$ cat src/rtl/data_mem_lsu.sv
// Load/store sequencer for a 4-lane byte-enabled RAM; store 2 / load 3 / error 1 cycles from accept, RESP holds until resp_ready.
// `define LSU_MISALIGN_EN to split word-crossing accesses into two RAM cycles instead of raising resp_err.
module data_mem_lsu #(
  parameter int AW = 12
) (
  input  logic        clk_20M,
  input  logic        rst_n,
  input  logic        req_valid,
  output logic        req_ready,
  input  logic        req_we,
  input  logic [2:0]  req_funct3,
  input  logic [31:0] req_addr,
  input  logic [31:0] req_wdata,
  output logic        resp_valid,
  input  logic        resp_ready,
  output logic [31:0] resp_rdata,
  output logic        resp_err,
  output logic [31:0] mem_addr,
  output logic [31:0] mem_wdata,
  output logic [3:0]  mem_wren,
  input  logic [31:0] mem_rdata
);

  typedef enum logic [2:0] {
    S_IDLE,
    S_ISSUE,
    S_CAPTURE,
    S_RESP
`ifdef LSU_MISALIGN_EN
    , S_ISSUE2,
    S_CAPTURE2
`endif
  } state_t;

  state_t      state_q, state_d;
  logic        we_q, we_d;
  logic [2:0]  f3_q, f3_d;
  logic [1:0]  off_q, off_d;
  logic [31:0] resp_rdata_q, resp_rdata_d;
  logic        resp_err_q, resp_err_d;
  logic [31:0] mem_addr_q, mem_addr_d;
  logic [31:0] mem_wdata_q, mem_wdata_d;
  logic        req_mis;
`ifdef LSU_MISALIGN_EN
  logic [31:0] wdata_q, wdata_d;
  logic [31:0] lo_q, lo_d;
  logic        cross_q, cross_d;
`endif

  function automatic logic is_illegal(input logic we, input logic [2:0] f3);
    logic bad;
    if (we) bad = f3[2] || (f3[1:0] == 2'b11);
    else    bad = (f3[1:0] == 2'b11) || (f3 == 3'b110);
    return bad;
  endfunction

  function automatic logic is_misaligned(input logic [1:0] sz, input logic [1:0] o);
    return ((sz == 2'b01) && o[0]) || ((sz == 2'b10) && (o != 2'b00));
  endfunction

  function automatic logic [3:0] lane_mask(input logic [1:0] sz, input logic [1:0] o,
                                           input logic hi);
    logic [7:0] m;
    case (sz)
      2'b00:   m = 8'h01;
      2'b01:   m = 8'h03;
      default: m = 8'h0f;
    endcase
    m = m << o;
    return hi ? m[7:4] : m[3:0];
  endfunction

  // Aligned stores replicate the datum so every candidate lane carries it.
  function automatic logic [31:0] lane_rep(input logic [1:0] sz, input logic [31:0] wd);
    logic [31:0] r;
    case (sz)
      2'b00:   r = {4{wd[7:0]}};
      2'b01:   r = {2{wd[15:0]}};
      default: r = wd;
    endcase
    return r;
  endfunction

  function automatic logic [31:0] load_ext(input logic [2:0] f3, input logic [1:0] o,
                                           input logic [63:0] win);
    logic [31:0] sh;
    logic [31:0] r;
    sh = 32'(win >> {o, 3'b000});
    case (f3)
      3'b000:  r = {{24{sh[7]}}, sh[7:0]};
      3'b001:  r = {{16{sh[15]}}, sh[15:0]};
      3'b100:  r = {24'b0, sh[7:0]};
      3'b101:  r = {16'b0, sh[15:0]};
      default: r = sh;
    endcase
    return r;
  endfunction

`ifdef LSU_MISALIGN_EN
  function automatic logic is_crossing(input logic [1:0] sz, input logic [1:0] o);
    return ((sz == 2'b01) && (o == 2'b11)) || ((sz == 2'b10) && (o != 2'b00));
  endfunction

  // Misaligned store data is shifted across an 8-byte window {word B, word A}.
  function automatic logic [31:0] lane_shift(input logic [1:0] sz, input logic [1:0] o,
                                             input logic [31:0] wd, input logic hi);
    logic [63:0] sh;
    sh = (sz == 2'b01) ? {48'b0, wd[15:0]} : {32'b0, wd};
    sh = sh << {o, 3'b000};
    return hi ? sh[63:32] : sh[31:0];
  endfunction

  assign req_mis = 1'b0;
`else
  assign req_mis = is_misaligned(req_funct3[1:0], req_addr[1:0]);
`endif

  always_comb begin
    state_d      = state_q;
    we_d         = we_q;
    f3_d         = f3_q;
    off_d        = off_q;
    resp_rdata_d = resp_rdata_q;
    resp_err_d   = resp_err_q;
    mem_addr_d   = mem_addr_q;
    mem_wdata_d  = mem_wdata_q;
`ifdef LSU_MISALIGN_EN
    wdata_d      = wdata_q;
    lo_d         = lo_q;
    cross_d      = cross_q;
`endif
    case (state_q)
      S_IDLE: begin
        if (req_valid) begin
          we_d         = req_we;
          f3_d         = req_funct3;
          off_d        = req_addr[1:0];
          resp_rdata_d = 32'b0;
          resp_err_d   = 1'b0;
`ifdef LSU_MISALIGN_EN
          wdata_d      = req_wdata;
          cross_d      = is_crossing(req_funct3[1:0], req_addr[1:0]);
`endif
          if (is_illegal(req_we, req_funct3) || req_mis) begin
            resp_err_d = 1'b1;
            state_d    = S_RESP;
          end else begin
            mem_addr_d  = {req_addr[31:AW], req_addr[AW-1:2], 2'b00};
            mem_wdata_d = lane_rep(req_funct3[1:0], req_wdata);
`ifdef LSU_MISALIGN_EN
            if (is_misaligned(req_funct3[1:0], req_addr[1:0]))
              mem_wdata_d = lane_shift(req_funct3[1:0], req_addr[1:0], req_wdata, 1'b0);
`endif
            state_d = S_ISSUE;
          end
        end
      end
      S_ISSUE: begin
        state_d = we_q ? S_RESP : S_CAPTURE;
`ifdef LSU_MISALIGN_EN
        if (cross_q && we_q) begin
          mem_addr_d  = mem_addr_q + 32'd4;
          mem_wdata_d = lane_shift(f3_q[1:0], off_q, wdata_q, 1'b1);
          state_d     = S_ISSUE2;
        end
`endif
      end
      S_CAPTURE: begin
        resp_rdata_d = load_ext(f3_q, off_q, {32'b0, mem_rdata});
        state_d      = S_RESP;
`ifdef LSU_MISALIGN_EN
        if (cross_q) begin
          resp_rdata_d = resp_rdata_q;
          lo_d         = mem_rdata;
          mem_addr_d   = mem_addr_q + 32'd4;
          state_d      = S_ISSUE2;
        end
`endif
      end
`ifdef LSU_MISALIGN_EN
      S_ISSUE2: state_d = we_q ? S_RESP : S_CAPTURE2;
      S_CAPTURE2: begin
        resp_rdata_d = load_ext(f3_q, off_q, {mem_rdata, lo_q});
        state_d      = S_RESP;
      end
`endif
      S_RESP: begin
        if (resp_ready) state_d = S_IDLE;
      end
      default: state_d = S_IDLE;
    endcase
  end

  // Write enables decode straight from the state register so reset kills them at once.
  always_comb begin
    mem_wren = 4'b0000;
    if ((state_q == S_ISSUE) && we_q) mem_wren = lane_mask(f3_q[1:0], off_q, 1'b0);
`ifdef LSU_MISALIGN_EN
    if ((state_q == S_ISSUE2) && we_q) mem_wren = lane_mask(f3_q[1:0], off_q, 1'b1);
`endif
  end

  always_ff @(posedge clk_20M or negedge rst_n) begin
    if (!rst_n) begin
      state_q      <= S_IDLE;
      we_q         <= 1'b0;
      f3_q         <= 3'b0;
      off_q        <= 2'b0;
      resp_rdata_q <= 32'b0;
      resp_err_q   <= 1'b0;
      mem_addr_q   <= 32'b0;
      mem_wdata_q  <= 32'b0;
`ifdef LSU_MISALIGN_EN
      wdata_q      <= 32'b0;
      lo_q         <= 32'b0;
      cross_q      <= 1'b0;
`endif
    end else begin
      state_q      <= state_d;
      we_q         <= we_d;
      f3_q         <= f3_d;
      off_q        <= off_d;
      resp_rdata_q <= resp_rdata_d;
      resp_err_q   <= resp_err_d;
      mem_addr_q   <= mem_addr_d;
      mem_wdata_q  <= mem_wdata_d;
`ifdef LSU_MISALIGN_EN
      wdata_q      <= wdata_d;
      lo_q         <= lo_d;
      cross_q      <= cross_d;
`endif
    end
  end

  assign req_ready  = (state_q == S_IDLE);
  assign resp_valid = (state_q == S_RESP);
  assign resp_rdata = resp_rdata_q;
  assign resp_err   = resp_err_q;
  assign mem_addr   = mem_addr_q;
  assign mem_wdata  = mem_wdata_q;

endmodule

$ cat config.mk
export PLATFORM = ihp-sg13g2
export DESIGN_NAME = data_mem_lsu
export DESIGN_NICKNAME = d
export VERILOG_FILES = /design/src/rtl/data_mem_lsu.sv
export SDC_FILE = /design/constraint.sdc
export NUM_CORES = 1
export LEC_CHECK = 0
export BUFFER_PORTS_ARGS = -buffer_cell sg13g2_buf_2
export CAP_MARGIN = 20
export CORE_ASPECT_RATIO = 0.75
export CORE_UTILIZATION = 55
export DETAILED_ROUTE_END_ITERATION = 10
export PLACE_DENSITY = 0.95
export SLEW_MARGIN = 25
export SYNTH_ARGS = -nofsm -noshare
export SYNTH_HDL_FRONTEND = slang
export SYNTH_SLANG_ARGS = --single-unit
export TNS_END_PERCENT = 50
$ cat constraint.sdc
create_clock -name clk_20M -period 2.7 [get_ports clk_20M]
set_clock_uncertainty 0.1 [all_clocks]
set_input_delay 0.405 -clock clk_20M [delete_from_list [all_inputs] [get_ports clk_20M]]
set_output_delay 0.405 -clock clk_20M [all_outputs]
set_load 0.01 [all_outputs]
After elaboration in Yosys (flattened, before gate mapping)
Index checks and enable logic that the tools add are counted.
W data, S select, Z words.
{ "classes": {"n_eq_ne": 13, "n_shift": 2, "muxes": 16, "bitwise": 1, "n_reduce_logical": 17} }
{ "op_table": {"columns": ["operator", "n"], "rows": [
  ["$pmux W32 S2", 2],
  ["$pmux W32 S4", 1],
  ["$mux W32", 1],
  ["$shr A32 B5 Y32", 1],
  ["$pmux W3 S4", 1],
  ["$eq A3 B3 Y1 const B", 3],
  ["$mux W8", 1],
  ["$pmux W4 S2", 1],
  ["$shl A8 B2 Y4", 1],
  ["$eq A3 B1 Y1 const B", 2],
  ["$eq A3 B2 Y1 const B", 2],
  ["$logic_not A3 Y1", 2],
  ["$mux W3", 2],
  ["$reduce_and A2 Y1", 3],
  ["$mux W1", 5],
  ["$eq A2 B1 Y1 const B", 2],
  ["$eq A2 B2 Y1 const B", 2],
  ["$logic_not A2 Y1", 2],
  ["$logic_or A1 B1 Y1", 4],
  ["$mux W4", 1],
  ["$reduce_bool A2 Y1", 2],
  ["$logic_and A1 B1 Y1", 3],
  ["$reduce_and A3 Y1", 1],
  ["$mux W2", 1],
  ["3 further kinds", 3]
]} }
{ "totals": {"regBits": 104, "inputBits": 104, "output_inout_bits": 103} }

Logic depth before layout (Yosys ltp)
Gate-level depths: netlist (run 1).
{ "depth": {"ltp_word": 9, "mapped_depth": 7, "ltp_nobuf": 4} }

Least setup slack after synthesis (run 1)
No wires, ideal clock.
{ "synth_timing": {"path_type": "input-to-reg", "start": "input port req_funct3[0]", "end": "register mem_wdata_q[24] (netlist: mem_wdata[24])", "arrival_ns": 1.096, "setup_slack_ns": 1.382, "path_stages": 7, "path_buffers": 3, "path_cell_list": "buf_8 > nor4_2 > nor2_2 > nor2_2 > buf_8 > buf_16 > mux2_1"} }
{ "synth_between": {"elab_chain_cells": 8, "word_cells_on_any_way": 17, "classes_between": "eq/ne (4); mux (4); bitwise (1); reduce/logical (8)"} }
{ "synth_rtl": {"columns": ["item", "line", "rtl"], "rows": [
  ["start, declared", "11", "input logic [2:0] req_funct3,"],
  ["$eq A3 B3 Y1 or $eq A2 B2 Y1 (tied branches)", "53, 52", null],
  ["$logic_or A1 B1 Y1, on equally long branches", "53, 52", null],
  ["$mux W1", "52", "if (we) bad = f3[2] || (f3[1:0] == 2'b11);"],
  ["$mux W1", "134", "if (req_valid) begin"],
  ["$mux W1", "132", "case (state_q)"],
  ["$logic_or A1 B1 Y1", "144", "if (is_illegal(req_we, req_funct3) || req_mis) begin"],
  ["$not A1 Y1 (no source line)", null, null],
  ["$reduce_and A3 Y1 (no source line)", null, null],
  ["end signal, assigned", "226", "mem_wdata_q <= mem_wdata_d;"],
  ["end, declared", "42", "logic [31:0] mem_wdata_q, mem_wdata_d;"]
]} }
Parallel ways exist; a longest one is shown, timed or not. The select of a mux whose other input is x is not followed.
A chain may end at the register's enable or synchronous reset.

Worst setup path in the final report (run 1)
{ "layout_timing": {"start": "register off_q[1]", "end": "register resp_rdata_q[26] (netlist: resp_rdata[26])"} }
{ "layout_between": {"elab_chain_cells": 3} }
{ "layout_rtl": {"columns": ["item", "line", "rtl"], "rows": [
  ["start, declared", "38", "logic [1:0] off_q, off_d;"],
  ["start signal, assigned", "208", "off_q <= 2'b0;"],
  ["start signal, assigned", "222", "off_q <= off_d;"],
  ["$shr A32 B5 Y32", "88", "sh = 32'(win >> {o, 3'b000});"],
  ["$pmux W32 S4", "89", "case (f3)"],
  ["$pmux W32 S2", "132", null],
  ["end signal, assigned", "223", "resp_rdata_q <= resp_rdata_d;"],
  ["end, declared", "39", "logic [31:0] resp_rdata_q, resp_rdata_d;"]
]} }
Every way passes these cells.

==> results of run 1 <==
## registers in the layout, summed over array words and instances, names as in the netlist
name        cells
f3_q            3
mem_addr       30
mem_wdata      32
off_q           2
resp_err        1
resp_rdata     32
state_q         2
we_q            1
## report_power, final
group | internal [mW] | switching, mW
registers | 3.03 | 0.280
clock network | 0.896 | 0.453
logic | 1.01 | 0.893
total | 4.94 | 1.63
## final cells by class
type	count	share of cell area [%]
clock buffer	17	6.37
clock inverter	9	0.416
inverter	13	0.617
multi-input combinational	263	30.7
sequential	103	42.9
tie	2	0.123
timing repair buffer	255	18.9
## kinds of logic (layout without fill, tap and decap cells)
family          count (synthesis)  after routing  synth area share [%]
buf+inv                        47            294                  7.55
mux                           126            126                  24.8
compound gates                 61             61                  6.55
other cells                     1              2                0.0775
simple gates                   76             76                  7.14
flops                         103            103                  53.8
## layout by cell type, fill, tap and decap left out
cell type  count
nand2b_1       1
nand2_1       36
and2_1         3
buf_1         50
buf_16        16
nor4_2         2
a221oi_1       3
dfrbpq_1     103
o21ai_1       17
inv_1         21
nor3_1         5
nand2b_2       1
nor2_2         3
tielo          2
inv_2          1
nor2b_1       17
nand3b_1       2
nor3_2         1
buf_8          1
nand3_1        1
buf_2        205
a22oi_1       25
or2_1          1
mux4_1         2
nor2_1         3
mux2_1       124
a21oi_1       16
## metal layers
metal	track usage [%]	vias to the layer above
Metal4	0.0980	4
Metal3	16.5	83
Metal5	0	-
Metal2	25.0	1853
Metal1	-	2029
## worst paths after layout
kind	from	endpoint	slack, ns	cells after the start
setup / recovery	off_q[1]	resp_rdata[26]	0.94	8
hold reg to reg	resp_rdata[9]	resp_rdata[9]	0.19	2
setup reg to reg	off_q[1]	resp_rdata[26]	0.94	8
min in group asynchronous	rst_n	mem_wdata[14]	0.26	1
hold / removal	resp_ready	state_q[1]	0.18	2
max in group asynchronous	rst_n	resp_rdata[0]	1.47	4
## per-stage QoR
| stage | area (µm²) | setup WS (ns) |
|---|---|---|
| floorplan | 9380 | 1.38 |
| global placement | 11000 | 0.899 |
| detailed placement | 11000 | 0.841 |
| CTS | 11800 | 0.964 |
| global route | 11800 | 0.831 |
| finish | 11800 | 0.938 |
## cells in the mapped netlist (5+ instances only)
library cell  instances  share of area, %
mux2_1              124                24
buf_1                12              0.93
inv_1                12              0.70
a22oi_1              25               2.9
nor3_1                5              0.48
nand2_1              36               2.8
nor2b_1              17               1.6
a21oi_1              16               1.5
buf_8                 6               1.5
dfrbpq_1            103                54
buf_16                6               2.9
buf_4                 8               1.2
o21ai_1              17               1.6
==> flow_summary_export.csv, run 1 <==
group,metric,value,unit
drt,drcViolationCount,0,
setup_path,end_kind,"register",
clock_tree,ctsHtreeMaxLevel,4,
clock_tree,cts_tree,"built",
sta,rsz0062_at_grt,"no",
clock_tree,clk_latency,0.29,ns
job,cap_violations,0,
setup_path,crit_family,"buffers and inverters",
clock_tree,cts_sinks,103,
setup_path,cpMostUsedCell,"buf_1",
cells_and_area,layout.nets,759,
setup_path,max_stage_delay,0.32,ns
sta,drv_slew,0,
drt,wl_per_cell,32.7,µm
cells_and_area,register_area,5050,µm²
sta,drv_fanout,1,
pwr,p_total,6.56,mW
floorplanning,fp.dieH,148,µm
sta,hold_slack,0.181,ns
clock_tree,postCtsSetupRepairBufs,0,
placement,numPortBuffers,204,
clock_tree,cts_buffer_depth,2,
pwr,p_leak,389,nW
global_route,grt_pass1_vias,4215,
clock_tree,hold_buffers,0,
drt,wl,21700,µm
sta,final-setup-viol-count,0,
floorplanning,core_area,16500,µm²
floorplanning,fp.dieW,186,µm
setup_path,start_kind,"register",
drt,drtIter0Drc,304,
pwr,p_per_area,558,nW/µm²
drt,routed-wl-metal3,9960,µm
floorplanning,pin_count,207,
setup_path,critical_path.slowest_cell,"nand3b_1",
clock_tree,cts_root_buffer,"buf_8",
sta,relSlewSlack,79.0,%
drt,drt-pass1-iter-count,4,
yosys,syn_inst,414,
yosys,ys_seq_elements,103,
clock_tree,clk_pin_slew,0.03,ns
global_route,grt_overflow,0,
yosys,synth_warnings,1,
drt,via_per_inst,6.00,
yosys,synth_cell_types,28,
yosys,postSynthAreaPerCell,22.6,µm²
clock_tree,postCtsResizedCells,0,
sta,worst_pin_slew,0.526,ns
floorplanning,n_tap_cell,0,
placement,gp_congestion,0.611,
floorplanning,die_area,27500,µm²
global_route,antenna_found_initial,0,
sta,max_freq,0.568,GHz
drt,highest_layer,"Metal5",
yosys,seq_area_frac_synth,53.8,%
setup_path,worst_ep_arrival_time,1.83,ns
sta,hold_viol,0,
global_route,grt_use_total,10.2,%
yosys,synthFlopType,"dfrbpq_1",
placement,placedCellCount,636,
setup_path,cp_cell_sequence,"buf_1 -> buf_1 -> mux4_1 -> or2_1 -> nand3b_1 -> buf_1 -> buf_1 -> nand2_1",
cells_and_area,multi_input_area,3610,µm²
drt,drtAntennaViolNets,0,
cells_and_area,num_antenna_cells,0,
sta,period_minus_slack,1.76,ns
sta,period_share,65.2,%
cells_and_area,final_core_util,71.4,%
cells_and_area,drive_gt1_share,34.7,%
setup_path,critPathBufInv,4,
cells_and_area,syn2layout_area_growth,25.5,%
sta,tns,0,ns
setup_path,worstPathMaxFanout,8,
cells_and_area,final_cells,662,
yosys,syn_area,9370,µm²
setup_path,path_class,"register to register",
run_status,violations,"max-fanout violations",
worst_hold_path,hold_class,"primary input to register",
drt,dr_wl_metal4,382,µm
run_status,status,"complete, but fails checks",
clock_tree,cts_made_buffers,17,
drt,vias,3969,
pwr,peakVddDrop,6370,µV
floorplanning,rows,29,
global_route,grt_pass1_wl,31400,µm
cells_and_area,nFillCells,725,
drt,wl_metal2,11300,µm
setup_path,critical_path_required,2.76,ns
global_route,grt_max_degree,17,
floorplanning,initial_core_util,56.9,%
placement,dp_hpwl,17700,µm
No activity file was read; power rests on OpenSTA's default activity.
==> inputs of run 2 (changes only) <==
- CORE_UTILIZATION: 55 -> 46
- PLACE_DENSITY: 0.95 -> 0.88
- clock period: 2.7 -> 1.6 ns (I/O delays scaled with it)
==> flow_summary_export.csv, run 2 (same netlist as run 1, synthesis figures left out) <==
group,metric,value,unit
cells_and_area,num_antenna_cells,0,
global_route,grt_max_degree,17,
floorplanning,core_area,19900,µm²
drt,vias,3987,
clock_tree,cts_root_buffer,"buf_8",
setup_path,start_kind,"register",
placement,place_area,11100,µm²
drt,drtIter0Drc,202,
placement,dp_hpwl,18300,µm
cells_and_area,stdcell_area,11900,µm²
drt,drcViolationCount,0,
global_route,grt_overflow,0,
pwr,p_leak,596,nW
clock_tree,ctsHtreeMaxLevel,4,
drt,drtAntennaViolNets,0,
sta,period_minus_slack,1.52,ns
pwr,p_total,11.2,mW
sta,max_freq,0.658,GHz
global_route,antenna_found_initial,0,
sta,relSlewSlack,83.9,%
clock_tree,clk_pin_slew,0.03,ns
clock_tree,clk_latency,0.29,ns
global_route,grt_pass1_vias,4367,
run_status,violations,"max-fanout violations",
sta,final.setup.worst_slack,0.0803,ns
placement,numPortBuffers,204,
setup_path,end_kind,"primary output",
cells_and_area,syn2layout_area_growth,26.8,%
run_status,status,"complete, but fails checks",
drt,via_per_inst,5.96,
placement,gp_congestion,0.596,
global_route,grt_use_total,9.22,%
cells_and_area,mostFrequentLayoutCell,"buf_2",
sta,final-setup-viol-count,0,
global_route,grt_pass1_wl,32800,µm
drt,wl,22100,µm
clock_tree,cts_buffer_depth,2,
sta,hold_slack,0.0323,ns
placement,placedCellCount,642,
drt,drt-pass1-iter-count,4,
floorplanning,rows,32,
sta,tns,0,ns
clock_tree,postCtsSetupRepairBufs,0,
floorplanning,n_tap_cell,0,
sta,period_share,95.0,%
floorplanning,initial_core_util,47.2,%
cells_and_area,final_core_util,59.9,%
sta,drv_slew,0,
pwr,peakVddDrop,10200,µV
placement,preCtsSetupSlack,0.129,ns
cells_and_area,layout.nets,766,
clock_tree,cts_tree,"built",
floorplanning,die_area,31700,µm²
setup_path,worstPathMaxFanout,7,
sta,drv_fanout,1,
cells_and_area,final_cell_mix,"217 x buf_2, 124 x mux2_1, 103 x dfrbpq_1, 41 x buf_1, 36 x nand2_1",
sta,hold_viol,0,
setup_path,critical_path_required,1.26,ns
worst_hold_path,hold_class,"primary input to register",
setup_path,path_class,"register to primary output",
floorplanning,pin_count,207,
sta,worst_pin_slew,0.404,ns
job,cap_violations,0,
clock_tree,cts_sinks,103,
drt,wl_per_cell,33.1,µm
floorplanning,fp.dieW,200,µm
floorplanning,fp.dieH,159,µm
sta,rsz0062_at_grt,"no",
clock_tree,cts_made_buffers,17,
cells_and_area,final_cells,669,
setup_path,worst_ep_arrival_time,1.18,ns
pwr,p_per_area,940,nW/µm²
cells_and_area,drive_gt1_share,36.6,%
[run 2: area by class of cell]
cell class	count	area, µm²
clock buffers	17	749
multi-input cells	263	3610
clock inverters	9	49.0
fillers	978	7970
inverters	13	72.6
flip-flops and latches	103	5050
repair buffers	262	2340
tie cells	2	14.5
[run 2: what timing repair did]
action	CTS	global route
gates resized for setup	0	0
hold endpoints to repair	1	0
hold buffers	1	0
[run 2: worst max-delay path, stage by stage, from the launching register on]
cell,delay (ns)
dfrbpq_1,0.28
buf_1,0.17
nand2_1,0.07
a221oi_1,0.22
buf_2,0.15
[run 2: worst paths after layout]
| kind | from | endpoint | slack [ns] | cells past startpoint |
|---|---|---|---|---|
| setup / recovery | off_q[0] | mem_wren[2] | 0.08 | 4 |
| hold / removal | req_addr[23] | mem_addr[23] | 0.03 | 2 |
| setup reg to reg | off_q[0] | resp_rdata[1] | 0.23 | 6 |
| hold reg to reg | resp_rdata[13] | resp_rdata[13] | 0.19 | 2 |
| max in group asynchronous | rst_n | mem_addr[21] | 0.80 | 3 |
| min in group asynchronous | rst_n | resp_rdata[8] | 0.23 | 2 |
[run 2: metal layers]
layer	vias to the layer above	global-route usage, %	routed length, µm
Metal1	2051	-	-
Metal2	1871	22.1	11700
Metal3	65	15.3	10100
Metal4	0	0.123	376
Metal5	-	0	0
[run 2: where the power goes]
group / switching [mW] / internal, mW / total, mW
sequential: 0.485 / 5.12 / 5.61
combinational: 1.53 / 1.76 / 3.30
clock: 0.753 / 1.51 / 2.27
==> inputs of run 3 (changes only) <==
- ABC_AREA: default -> 1
- CORE_ASPECT_RATIO: 0.75 -> default
- SLEW_MARGIN: 25 -> 0
==> flow_summary_export.csv, run 3 <==
group,metric,value,unit
drt,vias,4925,
floorplanning,initial_core_util,47.2,%
placement,dp_hpwl,18900,µm
clock_tree,cts_made_buffers,17,
clock_tree,cts_buffer_depth,2,
cells_and_area,syn2layout_area_growth,29.8,%
global_route,grt_max_degree,17,
cells_and_area,mostFrequentLayoutCell,"buf_2",
clock_tree,postCtsSetupRepairBufs,0,
clock_tree,clk_latency,0.30,ns
clock_tree,cts_tree,"built",
cells_and_area,layout.nets,986,
setup_path,path_class,"register to primary output",
yosys,synth_most_common_cell,"nand2_1",
yosys,synth_cell_types,24,
drt,drcViolationCount,0,
setup_path,critical_path_required,1.26,ns
cells_and_area,final_core_util,61.3,%
drt,drtIter0Drc,279,
yosys,synthFlopType,"dfrbpq_1",
drt,wl_per_cell,25.6,µm
sta,drv_slew,0,
run_status,violations,"max-fanout violations",
cells_and_area,num_antenna_cells,0,
sta,worst_pin_slew,0.324,ns
yosys,synth_warnings,1,
global_route,grt_use_total,9.45,%
yosys,synth_xor_area_share,0,%
yosys,synth_mux_area_share,1.16,%
global_route,antenna_found_initial,0,
floorplanning,fp.dieH,178,µm
yosys,yosys.area_share.simple,20.2,%
sta,max_freq,0.693,GHz
setup_path,worst_ep_arrival_time,1.10,ns
yosys,synth_top_area_share,53.6,%
job,cap_violations,0,
yosys,seq_area_frac_synth,53.6,%
clock_tree,cts_root_buffer,"buf_8",
yosys,syn_area,9420,µm²
floorplanning,n_tap_cell,0,
global_route,grt_pass1_wl,33600,µm
pwr,peakVddDrop,21700,µV
run_status,status,"complete, but fails checks",
sta,period_minus_slack,1.44,ns
yosys,synth_common_cells,"170 x nand2_1, 103 x dfrbpq_1, 96 x o21ai_1, 70 x inv_1, 49 x a21oi_1",
setup_path,start_kind,"register",
placement,gp_congestion,0.593,
sta,rsz0062_at_grt,"no",
yosys,ys_seq_elements,103,
setup_path,r2r_cells,7,
yosys,synth_comb_area_leader,"simple AND/OR/NAND/NOR gates",
setup_path,end_kind,"primary output",
pwr,p_per_area,881,nW/µm²
floorplanning,pin_count,207,
yosys,synthTopCellsByArea,"dfrbpq_1 54%, nand2_1 13%, o21ai_1 9.2%",
drt,drtAntennaViolNets,0,
floorplanning,rows,37,
global_route,grt_pass1_vias,5028,
yosys,yosysTopAreaCell,"dfrbpq_1",
sta,drv_fanout,1,
drt,drt-pass1-iter-count,5,
sta,final-setup-viol-count,0,
clock_tree,clk_pin_slew,0.03,ns
cells_and_area,final_cell_mix,"214 x buf_2, 170 x nand2_1, 103 x dfrbpq_1, 96 x o21ai_1, 79 x inv_1",
worst_hold_path,hold_depth,3,
yosys,synth-compound-area-share,15.4,%
clock_tree,cts_sinks,103,
cells_and_area,drive_gt1_share,27.7,%
setup_path,worstPathMaxFanout,5,
sta,hold_viol,0,
floorplanning,fp.dieW,178,µm
pwr,p_leak,567,nW
drt,wl,22800,µm
floorplanning,die_area,31700,µm²
placement,numPortBuffers,204,
yosys,postSynthAreaPerCell,15.1,µm²
clock_tree,ctsHtreeMaxLevel,4,
global_route,grt_overflow,0,
drt,via_per_inst,5.54,
sta,relSlewSlack,87.1,%
yosys,syn_inst,623,
worst_hold_path,hold_class,"primary input to register",
floorplanning,core_area,19900,µm²
sta,tns,0,ns
sta,period_share,90.2,%
## run 3: cell count changes in the layout (fill, tap and decap cells not counted), moves of 3 or more
cell / delta
a21oi_1: +33
a221oi_1: +6
a22oi_1: -25
buf_1: +14
buf_2: -3
buf_4: +8
inv_1: +58
mux2_1: -118
nand2_1: +134
nand2b_1: +14
nand3_1: +26
nor2_1: +21
nor2b_1: -16
o21ai_1: +79
## run 3: report_power, final
part / switching [mW] / internal [mW]
sequential: 0.413 / 5.01
clock: 0.757 / 1.51
combinational: 1.78 / 1.30
## run 3: through the flow
step / instances / power [mW] / setup WS, ns / hold WS [ns] / area [µm²]
2_1_floorplan: 624 / 7.08 / 0.366 / 0.168 / 9430
3_3_place_gp: 862 / 8.43 / 0.160 / 0.177 / 11400
3_5_place_dp: 862 / 8.52 / 0.0854 / 0.182 / 11400
4_1_cts: 888 / 10.8 / 0.123 / 0.000932 / 12200
5_1_grt: 889 / 11.3 / 0.0131 / 0.00148 / 12200
6_report: 889 / 10.8 / 0.157 / 0.0175 / 12200
## run 3: logic make-up after synthesis
family,count (synthesis)
buf+inv,112
simple gates,247
compound gates,154
mux,6
flops,103
other cells,1
## run 3: layout make-up
| type | count | area [µm²] |
|---|---|---|
| Fill cell | 1047 | 7710 |
| Sequential cell | 103 | 5050 |
| Multi-Input combinational cell | 407 | 3460 |
| Timing Repair Buffer | 280 | 2510 |
| Clock buffer | 17 | 749 |
| Inverter | 71 | 399 |
| Clock inverter | 9 | 49.0 |
| Tie cell | 2 | 14.5 |
## run 3: worst paths after layout
kind / from / to / slack [ns]
max: state_q[0] / mem_wren[0] / 0.16
min in group asynchronous: rst_n / f3_q[0] / 0.10
max reg2reg: f3_q[1] / resp_rdata[15] / 0.18
min reg2reg: mem_addr[30] / mem_addr[30] / 0.19
max in group asynchronous: rst_n / mem_addr[25] / 0.79
min: req_addr[5] / mem_addr[5] / 0.02
## run 3: critical path, stage by stage, from the launching register on
cell and delay (ns):
dfrbpq_1 0.22, inv_1 0.06, nor3_1 0.14, inv_1 0.09, nor3_1 0.17, buf_2 0.14
## run 3: repair_timing
item	CTS	global route
hold buffers	0	1
gates resized for setup	0	0
endpoints found under the hold margin	0	1
## run 3: routing by layer
metal | vias to the layer above | wire (µm) | global-route usage [%]
Metal1 | 2612 | - | -
Metal2 | 2215 | 11000 | 21.7
Metal3 | 98 | 11300 | 16.5
Metal4 | 0 | 518 | 0
Metal5 | - | 0 | 0
